**config.mk**
```make
export PLATFORM = ihp-sg13g2
export DESIGN_NAME = pc_unit_flat
export DESIGN_NICKNAME = d
export VERILOG_FILES = /design/src/rtl/pc_unit_if.sv /design/src/rtl/pc_unit.sv /design/src/flat_wrapper.sv
export SDC_FILE = /design/constraint.sdc
export NUM_CORES = 1
export LEC_CHECK = 0
export BUFFER_PORTS_ARGS = -buffer_cell sg13g2_buf_2
export CORE_MARGIN = 20
export CORE_UTILIZATION = 35
export CTS_BUF_LIST = sg13g2_buf_16
export CTS_CLUSTER_SIZE = 6
export DETAILED_ROUTE_END_ITERATION = 10
export PLACE_DENSITY = 0.52
export SLEW_MARGIN = 5
export SYNTH_ARGS = -nofsm -noshare
export SYNTH_HDL_FRONTEND = slang
export SYNTH_SLANG_ARGS = --single-unit
```
**constraint.sdc**
```tcl
create_clock -name clock -period 4.5 [get_ports clock]
set_input_delay 0.675 -clock clock [delete_from_list [all_inputs] [get_ports clock]]
set_output_delay 0.675 -clock clock [all_outputs]
set_load 0.01 [all_outputs]
```
**src/rtl/pc_unit_if.sv**
```systemverilog
// Fetch-stage control and status bundle for pc_unit.
// The control side (master) drives redirects; the PC unit (slave) returns PC and RAS status.
interface pc_unit_if #(
  parameter int unsigned WIDTH = 32,
  parameter int unsigned OFF_W = 16
);
  logic             stall;
  logic             exception;
  logic             branch_taken;
  logic [OFF_W-1:0] branch_offset;
  logic             jump;
  logic [WIDTH-1:0] jump_target;
  logic             call;
  logic             ret;
  logic [WIDTH-1:0] pc;
  logic [WIDTH-1:0] pc_plus4;
  logic             ras_empty;
  logic             ras_full;
  logic             ras_overflow;
  logic             ras_underflow;

  modport master (
    output stall, exception, branch_taken, branch_offset, jump, jump_target, call, ret,
    input  pc, pc_plus4, ras_empty, ras_full, ras_overflow, ras_underflow
  );

  modport slave (
    input  stall, exception, branch_taken, branch_offset, jump, jump_target, call, ret,
    output pc, pc_plus4, ras_empty, ras_full, ras_overflow, ras_underflow
  );
endinterface

```
**src/rtl/pc_unit.sv**
```systemverilog
// Program-counter unit: next-PC selection (sequential, branch, jump, call/return, exception)
// with a circular return-address stack and registered overflow/underflow pulses.
module pc_unit #(
  parameter int unsigned      WIDTH        = 32,
  parameter logic [WIDTH-1:0] RESET_VECTOR = 32'h0000_0000,
  parameter logic [WIDTH-1:0] EXC_VECTOR   = 32'h8000_0180,
  parameter int unsigned      STEP         = 4,
  parameter int unsigned      OFF_W        = 16,
  parameter int unsigned      RAS_DEPTH    = 4
) (
  input  logic    clock,
  input  logic    reset,
  pc_unit_if.slave bus
);

  localparam int unsigned PtrW = $clog2(RAS_DEPTH);
  localparam int unsigned CntW = PtrW + 1;
  localparam logic [CntW-1:0] CntMax = CntW'(RAS_DEPTH);

  logic [WIDTH-1:0] pc_q, pc_d;
  logic [WIDTH-1:0] pc_plus4;
  logic [WIDTH-1:0] off_ext;
  logic [WIDTH-1:0] br_target;
  logic [WIDTH-1:0] jmp_target;
  logic [PtrW-1:0]  top_q, top_d;
  logic [CntW-1:0]  cnt_q, cnt_d;
  logic             ovf_q, ovf_d;
  logic             unf_q, unf_d;
  logic             ras_empty;
  logic             ras_full;
  logic             ras_we;
  logic [PtrW-1:0]  ras_widx;
  logic [WIDTH-1:0] ras_wdata;
  logic [WIDTH-1:0] ras_q [RAS_DEPTH];

  assign pc_plus4   = pc_q + WIDTH'(STEP);
  assign off_ext    = WIDTH'($signed(bus.branch_offset));
  assign br_target  = pc_plus4 + (off_ext << 2);
  assign jmp_target = {bus.jump_target[WIDTH-1:2], 2'b00};
  assign ras_empty  = (cnt_q == '0);
  assign ras_full   = (cnt_q == CntMax);

  always_comb begin
    pc_d      = pc_q;
    top_d     = top_q;
    cnt_d     = cnt_q;
    ovf_d     = 1'b0;
    unf_d     = 1'b0;
    ras_we    = 1'b0;
    ras_widx  = top_q;
    ras_wdata = pc_plus4;

    if (bus.exception) begin
      pc_d  = EXC_VECTOR;
      cnt_d = '0;
    end else if (bus.stall) begin
      // Hold everything; pulses simply fall back to zero.
    end else if (bus.ret && bus.call) begin
      ras_we = 1'b1;
      if (ras_empty) begin
        unf_d    = 1'b1;
        pc_d     = pc_plus4;
        top_d    = top_q + PtrW'(1);
        ras_widx = top_q + PtrW'(1);
        cnt_d    = CntW'(1);
      end else begin
        // Pop then push lands in the same slot, so pointer and count stay put.
        pc_d = ras_q[top_q];
      end
    end else if (bus.ret) begin
      if (ras_empty) begin
        unf_d = 1'b1;
        pc_d  = pc_plus4;
      end else begin
        pc_d  = ras_q[top_q];
        top_d = top_q - PtrW'(1);
        cnt_d = cnt_q - CntW'(1);
      end
    end else if (bus.call) begin
      pc_d     = jmp_target;
      ras_we   = 1'b1;
      top_d    = top_q + PtrW'(1);
      ras_widx = top_q + PtrW'(1);
      // On a full stack the pointer advance overwrites the oldest entry.
      if (ras_full) begin
        ovf_d = 1'b1;
      end else begin
        cnt_d = cnt_q + CntW'(1);
      end
    end else if (bus.jump) begin
      pc_d = jmp_target;
    end else if (bus.branch_taken) begin
      pc_d = br_target;
    end else begin
      pc_d = pc_plus4;
    end
  end

  always_ff @(posedge clock or negedge reset) begin
    if (!reset) begin
      pc_q  <= RESET_VECTOR;
      top_q <= '0;
      cnt_q <= '0;
      ovf_q <= 1'b0;
      unf_q <= 1'b0;
    end else begin
      pc_q  <= pc_d;
      top_q <= top_d;
      cnt_q <= cnt_d;
      ovf_q <= ovf_d;
      unf_q <= unf_d;
    end
  end

  // Entry contents are don't-care after reset, so the array carries no reset.
  always_ff @(posedge clock) begin
    if (ras_we) begin
      ras_q[ras_widx] <= ras_wdata;
    end
  end

  assign bus.pc            = pc_q;
  assign bus.pc_plus4      = pc_plus4;
  assign bus.ras_empty     = ras_empty;
  assign bus.ras_full      = ras_full;
  assign bus.ras_overflow  = ovf_q;
  assign bus.ras_underflow = unf_q;

endmodule
```
**src/flat_wrapper.sv**
```systemverilog
// flat-port wrapper written by rule: the top's interface ports become plain ports
module pc_unit_flat 
#(
  parameter int unsigned      WIDTH        = 32,
  parameter logic [WIDTH-1:0] RESET_VECTOR = 32'h0000_0000,
  parameter logic [WIDTH-1:0] EXC_VECTOR   = 32'h8000_0180,
  parameter int unsigned      STEP         = 4,
  parameter int unsigned      OFF_W        = 16,
  parameter int unsigned      RAS_DEPTH    = 4
)
  (clock, reset, bus_stall, bus_exception, bus_branch_taken, bus_branch_offset, bus_jump, bus_jump_target, bus_call, bus_ret, bus_pc, bus_pc_plus4, bus_ras_empty, bus_ras_full, bus_ras_overflow, bus_ras_underflow);
  pc_unit_if #(.WIDTH(WIDTH), .OFF_W(OFF_W)) bus_i ();
  input  logic clock;
  input  logic reset;
  input wire logic [$bits(bus_i.stall)-1:0] bus_stall;
  input wire logic [$bits(bus_i.exception)-1:0] bus_exception;
  input wire logic [$bits(bus_i.branch_taken)-1:0] bus_branch_taken;
  input wire logic [$bits(bus_i.branch_offset)-1:0] bus_branch_offset;
  input wire logic [$bits(bus_i.jump)-1:0] bus_jump;
  input wire logic [$bits(bus_i.jump_target)-1:0] bus_jump_target;
  input wire logic [$bits(bus_i.call)-1:0] bus_call;
  input wire logic [$bits(bus_i.ret)-1:0] bus_ret;
  output wire logic [$bits(bus_i.pc)-1:0] bus_pc;
  output wire logic [$bits(bus_i.pc_plus4)-1:0] bus_pc_plus4;
  output wire logic [$bits(bus_i.ras_empty)-1:0] bus_ras_empty;
  output wire logic [$bits(bus_i.ras_full)-1:0] bus_ras_full;
  output wire logic [$bits(bus_i.ras_overflow)-1:0] bus_ras_overflow;
  output wire logic [$bits(bus_i.ras_underflow)-1:0] bus_ras_underflow;
  assign bus_i.stall = bus_stall;
  assign bus_i.exception = bus_exception;
  assign bus_i.branch_taken = bus_branch_taken;
  assign bus_i.branch_offset = bus_branch_offset;
  assign bus_i.jump = bus_jump;
  assign bus_i.jump_target = bus_jump_target;
  assign bus_i.call = bus_call;
  assign bus_i.ret = bus_ret;
  assign bus_pc = bus_i.pc;
  assign bus_pc_plus4 = bus_i.pc_plus4;
  assign bus_ras_empty = bus_i.ras_empty;
  assign bus_ras_full = bus_i.ras_full;
  assign bus_ras_overflow = bus_i.ras_overflow;
  assign bus_ras_underflow = bus_i.ras_underflow;
  pc_unit #(.WIDTH(WIDTH), .RESET_VECTOR(RESET_VECTOR), .EXC_VECTOR(EXC_VECTOR), .STEP(STEP), .OFF_W(OFF_W), .RAS_DEPTH(RAS_DEPTH)) u_core (.clock(clock), .reset(reset), .bus(bus_i));
endmodule
```
==> results of run 1 <==
cell usage in the layout, fill, tap and decap left out, types with 23 or more instances in the layout:
cell      Yosys  routed
buf_16        2      49
nor2_1      157     157
nand3_1      40      40
tiehi         1     128
nand4_1      23      23
dfrbpq_1    167     167
mux2_1       24      24
inv_1        55      62
buf_1       101     120
a21oi_1     139     139
buf_2         5     122
nand2_1     126     126
o21ai_1     120     120
xnor2_1      49      49
mux4_1       32      32
cells by family (layout without fill, tap and decap cells):
group | Yosys count | in the layout
other | 1 | 128
xor gates and xnor gates | 63 | 63
DFF | 167 | 167
muxes | 57 | 57
and+or+nand+nor | 469 | 469
AOI/OAI and AO/OA | 310 | 310
buffers and inverters | 195 | 360
area by class of cell:
cell class | count | share of cell area [%]
clock buffers | 49 | 9.53
clock inverters | 7 | 0.163
inverters | 62 | 1.56
multi-input cells | 899 | 41.2
flip-flops and latches | 167 | 35.1
tie cells | 128 | 3.98
repair buffers | 242 | 8.48
how the worst min path moves through the flow:
stage                              startpoint                   to  slack, ns
after floorplan           u_core.ras_q[3][10]  u_core.ras_q[3][10]       0.26
after global placement    u_core.ras_q[3][17]  u_core.ras_q[3][17]       0.27
after detailed placement  u_core.ras_q[3][24]  u_core.ras_q[3][24]       0.28
after CTS                 u_core.ras_q[3][24]  u_core.ras_q[3][24]       0.28
after global routing      u_core.ras_q[3][22]  u_core.ras_q[3][22]       0.29
final                     u_core.ras_q[3][24]  u_core.ras_q[3][24]       0.28
flip-flops by register name, summed over array words and instances (netlist names):
name and flops:
u_core.top_q 2, u_core.bus.ras_overflow 1, u_core.cnt_q 3, u_core.bus.ras_underflow 1, u_core.ras_q 128, u_core.bus.pc 32
where the power goes:
part           internal (mW)  total, mW  switching, mW
registers               2.76       2.96          0.203
clock network           1.58       2.18          0.595
logic                  0.692       1.42          0.726
total                   5.03       6.56           1.52
per-layer routing:
layer	up-vias	track usage, %	routed length (µm)
Metal5	-	0	0
Metal4	0	0.0675	839
Metal3	141	13.3	21500
Metal2	4326	17.5	22100
Metal1	4961	-	-
stage by stage:
| stage | instance area, µm² | util, % | setup slack [ns] | std cells | power, mW |
|---|---|---|---|---|---|
| after global placement | 21100 | 38.8 | 1.21 | 1498 | 4.38 |
| after floorplan | 20400 | - | 1.70 | 1389 | 4.01 |
| after global routing | 23300 | 43.0 | 0.586 | 1554 | 6.84 |
| final | 23300 | 43.0 | 0.814 | 1554 | 6.56 |
| after CTS | 23300 | 43.0 | 0.813 | 1554 | 6.59 |
| after detailed placement | 21100 | 38.8 | 1.16 | 1498 | 4.41 |
worst max-delay path, stage by stage (launching register included):
cell	delay, ns
dfrbpq_1	0.26
and3_1	0.25
nand4_1	0.15
buf_1	0.17
nor4_2	0.21
nand4_1	0.44
nor3_2	0.30
nand4_1	0.25
nor2_1	0.11
xnor2_1	0.34
inv_1	0.11
buf_2	0.12
==> out/qor.yml, run 1 <==
sta:
  drv_fanout: 1
  rsz0062_at_grt: "false"
  worstMarginPinSlew_ns: 0.511
  finalSetupViolCount: 0
  finalCriticalPeriod_ns: 3.69
  clock.fmax_ghz: 0.271
  min_period_over_period_pct: 81.9
  clock_skew_ns: 0.00850
  fin_hold_ws_ns: 0.279
  finalSetupTns_ns: 0
  slew_violations: 0
  hold_viol_final: 0
  relSlewSlack_pct: 79.6
cts:
  cts_max_path_buffers: 3
  cts_resized: 0
  cts_buffers: 49
  htreeDepth: 5
  cts_setup_buffers: 0
  cts.clk_slew.worst_paths_ns: 0.02
  hold_buffers: 0
  cts_sinks: 167
  cts_tree: "built"
  insertion_delay_ns: 0.29
  cts_root_buffer: "buf_16"
routing:
  drt-total-wl_um: 44500
  wire_per_inst_um: 28.6
  post-route-drc-count: 0
  routed_via_density: 6.07
  ant_nets: 0
  vias: 9428
  drt-initial-drc-count: 386
  drt-pass1-iter-count: 4
logic_synthesis:
  netlist_instances: 1262
  avgSynthCellArea_um2: 15.4
  ys_ff_latch: 167
  yosys.cell_types.count: 44
  synth-compound-area-share_pct: 15.4
  ys.flop_type: "dfrbpq_1"
  yosys.area.top_type_share_pct: 42.0
  synth_comb_area_leader: "simple AND/OR/NAND/NOR gates"
  synth-xor-area-share_pct: 4.70
  synth-simple-area-share_pct: 20.7
  ys_seq_area_share_pct: 42.0
  synth_warnings: 1
  syn_area_um2: 19500
  synth_most_common_cell: "dfrbpq_1"
  synth.top_cells.by_area: "dfrbpq_1 (42%), a21oi_1 (6.5%), mux4_1 (6.3%), nor2_1 (5.9%), o21ai_1 (5.6%)"
  synth_mux_area_share_pct: 8.60
  synth_top_cell_by_area: "dfrbpq_1"
  synth_top_cells_by_count: "dfrbpq_1 (167), nor2_1 (157), a21oi_1 (139)"
power_and_ir_drop:
  p_leak_nw: 2070
  power_density_nw_per_um2: 281
  max-vdd-ir-drop_mv: 5.28
setup_path:
  required_ns: 3.83
  path_class: "register to output pin"
  start_kind: "register"
  rrSetupSlack_ns: 1.30
  setup.worst_path.start: "u_core.bus.pc[2]"
  cp_max_fo: 7
  r2r_cells: 15
  cp-endpoint: "bus_pc_plus4[31]"
  worstReg2RegEnd: "u_core.bus.pc[31]"
  worst_setup_path_end_kind: "output pin"
  r2r-start: "u_core.bus.pc[2]"
  worst_ep_arrival_time_ns: 3.01
grt:
  antenna_found_initial: 0
  grt_overflow: 0
  grt_pass1_wl_um: 67500
  grt_pass1_vias: 9664
  grt_usage_pct: 7.62
  grt_max_degree: 17
final_layout:
  register_area_um2: 8180
  fin_nets: 1605
  n_antenna_cell: 0
  syn_to_final_growth_pct: 19.8
  drive_gt1_share_pct: 12.4
  fillers: 3323
  multi_input_area_um2: 9610
floorplanning:
  start_util_pct: 35.9
  dieHeight_um: 276
  rows: 61
  n_tap_cell: 0
  chipWidth_um: 276
  fp.coreArea_um2: 54200
  die_area_um2: 76100
  boundaryPins: 124
placed_design:
  gp_congestion: 0.497
  portBuffers: 121
  dp_hpwl_um: 35500
status:
  status: "complete, but fails checks"
  violations: "max-fanout violations"
run:
  maxCapViolCount: 0
worst_hold_path:
  hold_depth: 2
  hold_class: "register to register"
Power figures use the tool's default switching activity.
==> run 2, diff against run 1 <==
==> constraint.sdc (replaced) <==
create_clock -name clock -period 3.4 [get_ports clock]
set_input_delay 0.51 -clock clock [delete_from_list [all_inputs] [get_ports clock]]
set_output_delay 0.51 -clock clock [all_outputs]
set_load 0.01 [all_outputs]
==> run 2 against run 1 <==
Against the previous run: the run still ends with max-fanout violations unresolved; largest cell class unchanged; cell area rose by 0.33%; clock skew fell by 0.0022 ns; global-route usage about the same; critical path depth is 3 higher.
==> out/qor.yml, run 2 (synthesis gave the netlist of run 1 again) <==
final_layout:
  final-instance-count-excl-fill: 1565
  final_common_cell: "dfrbpq_1"
  drive_gt1_share_pct: 12.2
  design_area_um2: 23400
  n_antenna_cell: 0
  final_util_pct: 43.1
  syn_to_final_growth_pct: 20.2
  final_cell_mix: "dfrbpq_1 (167), nor2_1 (157), a21oi_1 (139)"
  register_area_um2: 8180
  top_register: "u_core.ras_q"
  fin_nets: 1616
  multi_input_area_um2: 9610
  fillers: 3331
  largest_reg_flops: 128
setup_path:
  worst_ep_arrival_time_ns: 3.24
  r2r_cells: 14
  cp-endpoint: "u_core.bus.pc[31]"
  required_ns: 3.57
  worst_setup_path_end_kind: "register"
  slowest_delay_ns: 0.30
  start_kind: "register"
  cp_num_buf_inv: 1
  path_class: "register to register"
  cp_slowest_cell: "xnor2_1"
  rrSetupSlack_ns: 0.33
  worstReg2RegEnd: "u_core.bus.pc[31]"
  crit_chain: "and3_1 -> and3_1 -> xnor2_1 -> inv_1 -> xnor2_1 -> a21oi_1 -> and4_1 -> nor4_1 -> or4_1 -> a221oi_1 -> nand4_1 -> o21ai_1 -> mux2_1 -> nand2b_1"
  r2r-start: "u_core.bus.pc[3]"
  cp_max_fo: 8
  setup.worst_path.start: "u_core.bus.pc[3]"
  crit_cells: 14
  crit_family: "simple AND/OR/NAND/NOR gates"
grt:
  grt_max_degree: 17
  grt_overflow: 0
  grt_pass1_vias: 9768
  grt_usage_pct: 7.67
  grt_pass1_wl_um: 68200
  antenna_found_initial: 0
status:
  status: "complete, but fails checks"
  violations: "max-fanout violations"
cts:
  cts_tree: "built"
  insertion_delay_ns: 0.29
  hold_buffers: 0
  cts.clk_slew.worst_paths_ns: 0.02
  cts_max_path_buffers: 3
  cts_resized: 0
  cts_root_buffer: "buf_16"
  cts_sinks: 167
  cts_buffers: 49
  cts_setup_buffers: 0
  htreeDepth: 5
floorplanning:
  chipWidth_um: 276
  boundaryPins: 124
  rows: 61
  n_tap_cell: 0
  start_util_pct: 35.9
  die_area_um2: 76100
  fp.coreArea_um2: 54200
  dieHeight_um: 276
power_and_ir_drop:
  p_leak_nw: 2060
  max-vdd-ir-drop_mv: 4.66
  fin_total_pwr_mw: 8.68
  power_density_nw_per_um2: 371
sta:
  slew_violations: 0
  rsz0062_at_grt: "false"
  min_period_over_period_pct: 90.3
  finalSetupViolCount: 0
  finalCriticalPeriod_ns: 3.07
  clock.fmax_ghz: 0.326
  relSlewSlack_pct: 82.1
  clock_skew_ns: 0.00631
  finalSetupTns_ns: 0
  worstMarginPinSlew_ns: 0.448
  hold_viol_final: 0
  drv_fanout: 1
placed_design:
  portBuffers: 121
  gp_congestion: 0.498
  dp_hpwl_um: 35800
  placed_cell_area_um2: 21100
  dp_cells: 1509
routing:
  ant_nets: 0
  drt-pass1-iter-count: 4
  drt-initial-drc-count: 379
  drt-total-wl_um: 44900
  vias: 9521
  post-route-drc-count: 0
  wire_per_inst_um: 28.7
  routed_via_density: 6.08
worst_hold_path:
  hold_class: "register to register"
run:
  maxCapViolCount: 0
## run 2: cell types whose count changed in the layout (fill, tap and decap cells not counted), sizes merged
cell / previous run / this run
buf: 291 / 302
## run 2: worst min path at each step
stage | startpoint | to | slack [ns] | depth (start not counted)
after floorplan | u_core.ras_q[3][10] | u_core.ras_q[3][10] | 0.26 | 2
after global placement | u_core.ras_q[3][4] | u_core.ras_q[3][4] | 0.27 | 2
after detailed placement | u_core.ras_q[3][30] | u_core.ras_q[3][30] | 0.28 | 2
after CTS | u_core.ras_q[3][30] | u_core.ras_q[3][30] | 0.28 | 2
after global routing | u_core.ras_q[3][8] | u_core.ras_q[3][8] | 0.30 | 2
final | u_core.ras_q[3][30] | u_core.ras_q[3][30] | 0.28 | 2
## run 2: layer usage
| metal | global-route usage [%] | up-vias | part of all wire (%) | routed length, µm |
|---|---|---|---|---|
| Metal5 | 0 | - | 0 | 0 |
| Metal4 | 0 | 0 | 1.4 | 622 |
| Metal3 | 13.5 | 112 | 48 | 21700 |
| Metal2 | 17.5 | 4425 | 50 | 22500 |
| Metal1 | - | 4984 | - | - |
## run 2: stage by stage
step / hold WS [ns] / setup WS, ns
floorplan: 0.262 / 0.767
global placement: 0.271 / 0.273
detailed placement: 0.276 / 0.239
CTS: 0.283 / 0.326
global route: 0.295 / 0.0436
finish: 0.279 / 0.330
## run 2: worst reg2reg max path, stage by stage (launching register included)
cell,delay (ns)
dfrbpq_1,0.26
and3_1,0.24
and3_1,0.24
xnor2_1,0.30
inv_1,0.21
xnor2_1,0.13
a21oi_1,0.07
and4_1,0.22
nor4_1,0.10
or4_1,0.23
a221oi_1,0.30
nand4_1,0.23
o21ai_1,0.18
mux2_1,0.19
nand2b_1,0.08
## run 2: layout make-up
cell class | count | area share (%)
multi-input combinational | 899 | 41.1
inverter | 62 | 1.56
clock inverter | 7 | 0.163
clock buffer | 49 | 9.50
timing repair buffer | 253 | 8.79
sequential | 167 | 35.0
tie | 128 | 3.97
## run 2: report_power, final
part           internal, mW  switching [mW]
combinational         0.919           0.953
clock                  2.09           0.787
sequential             3.65           0.279
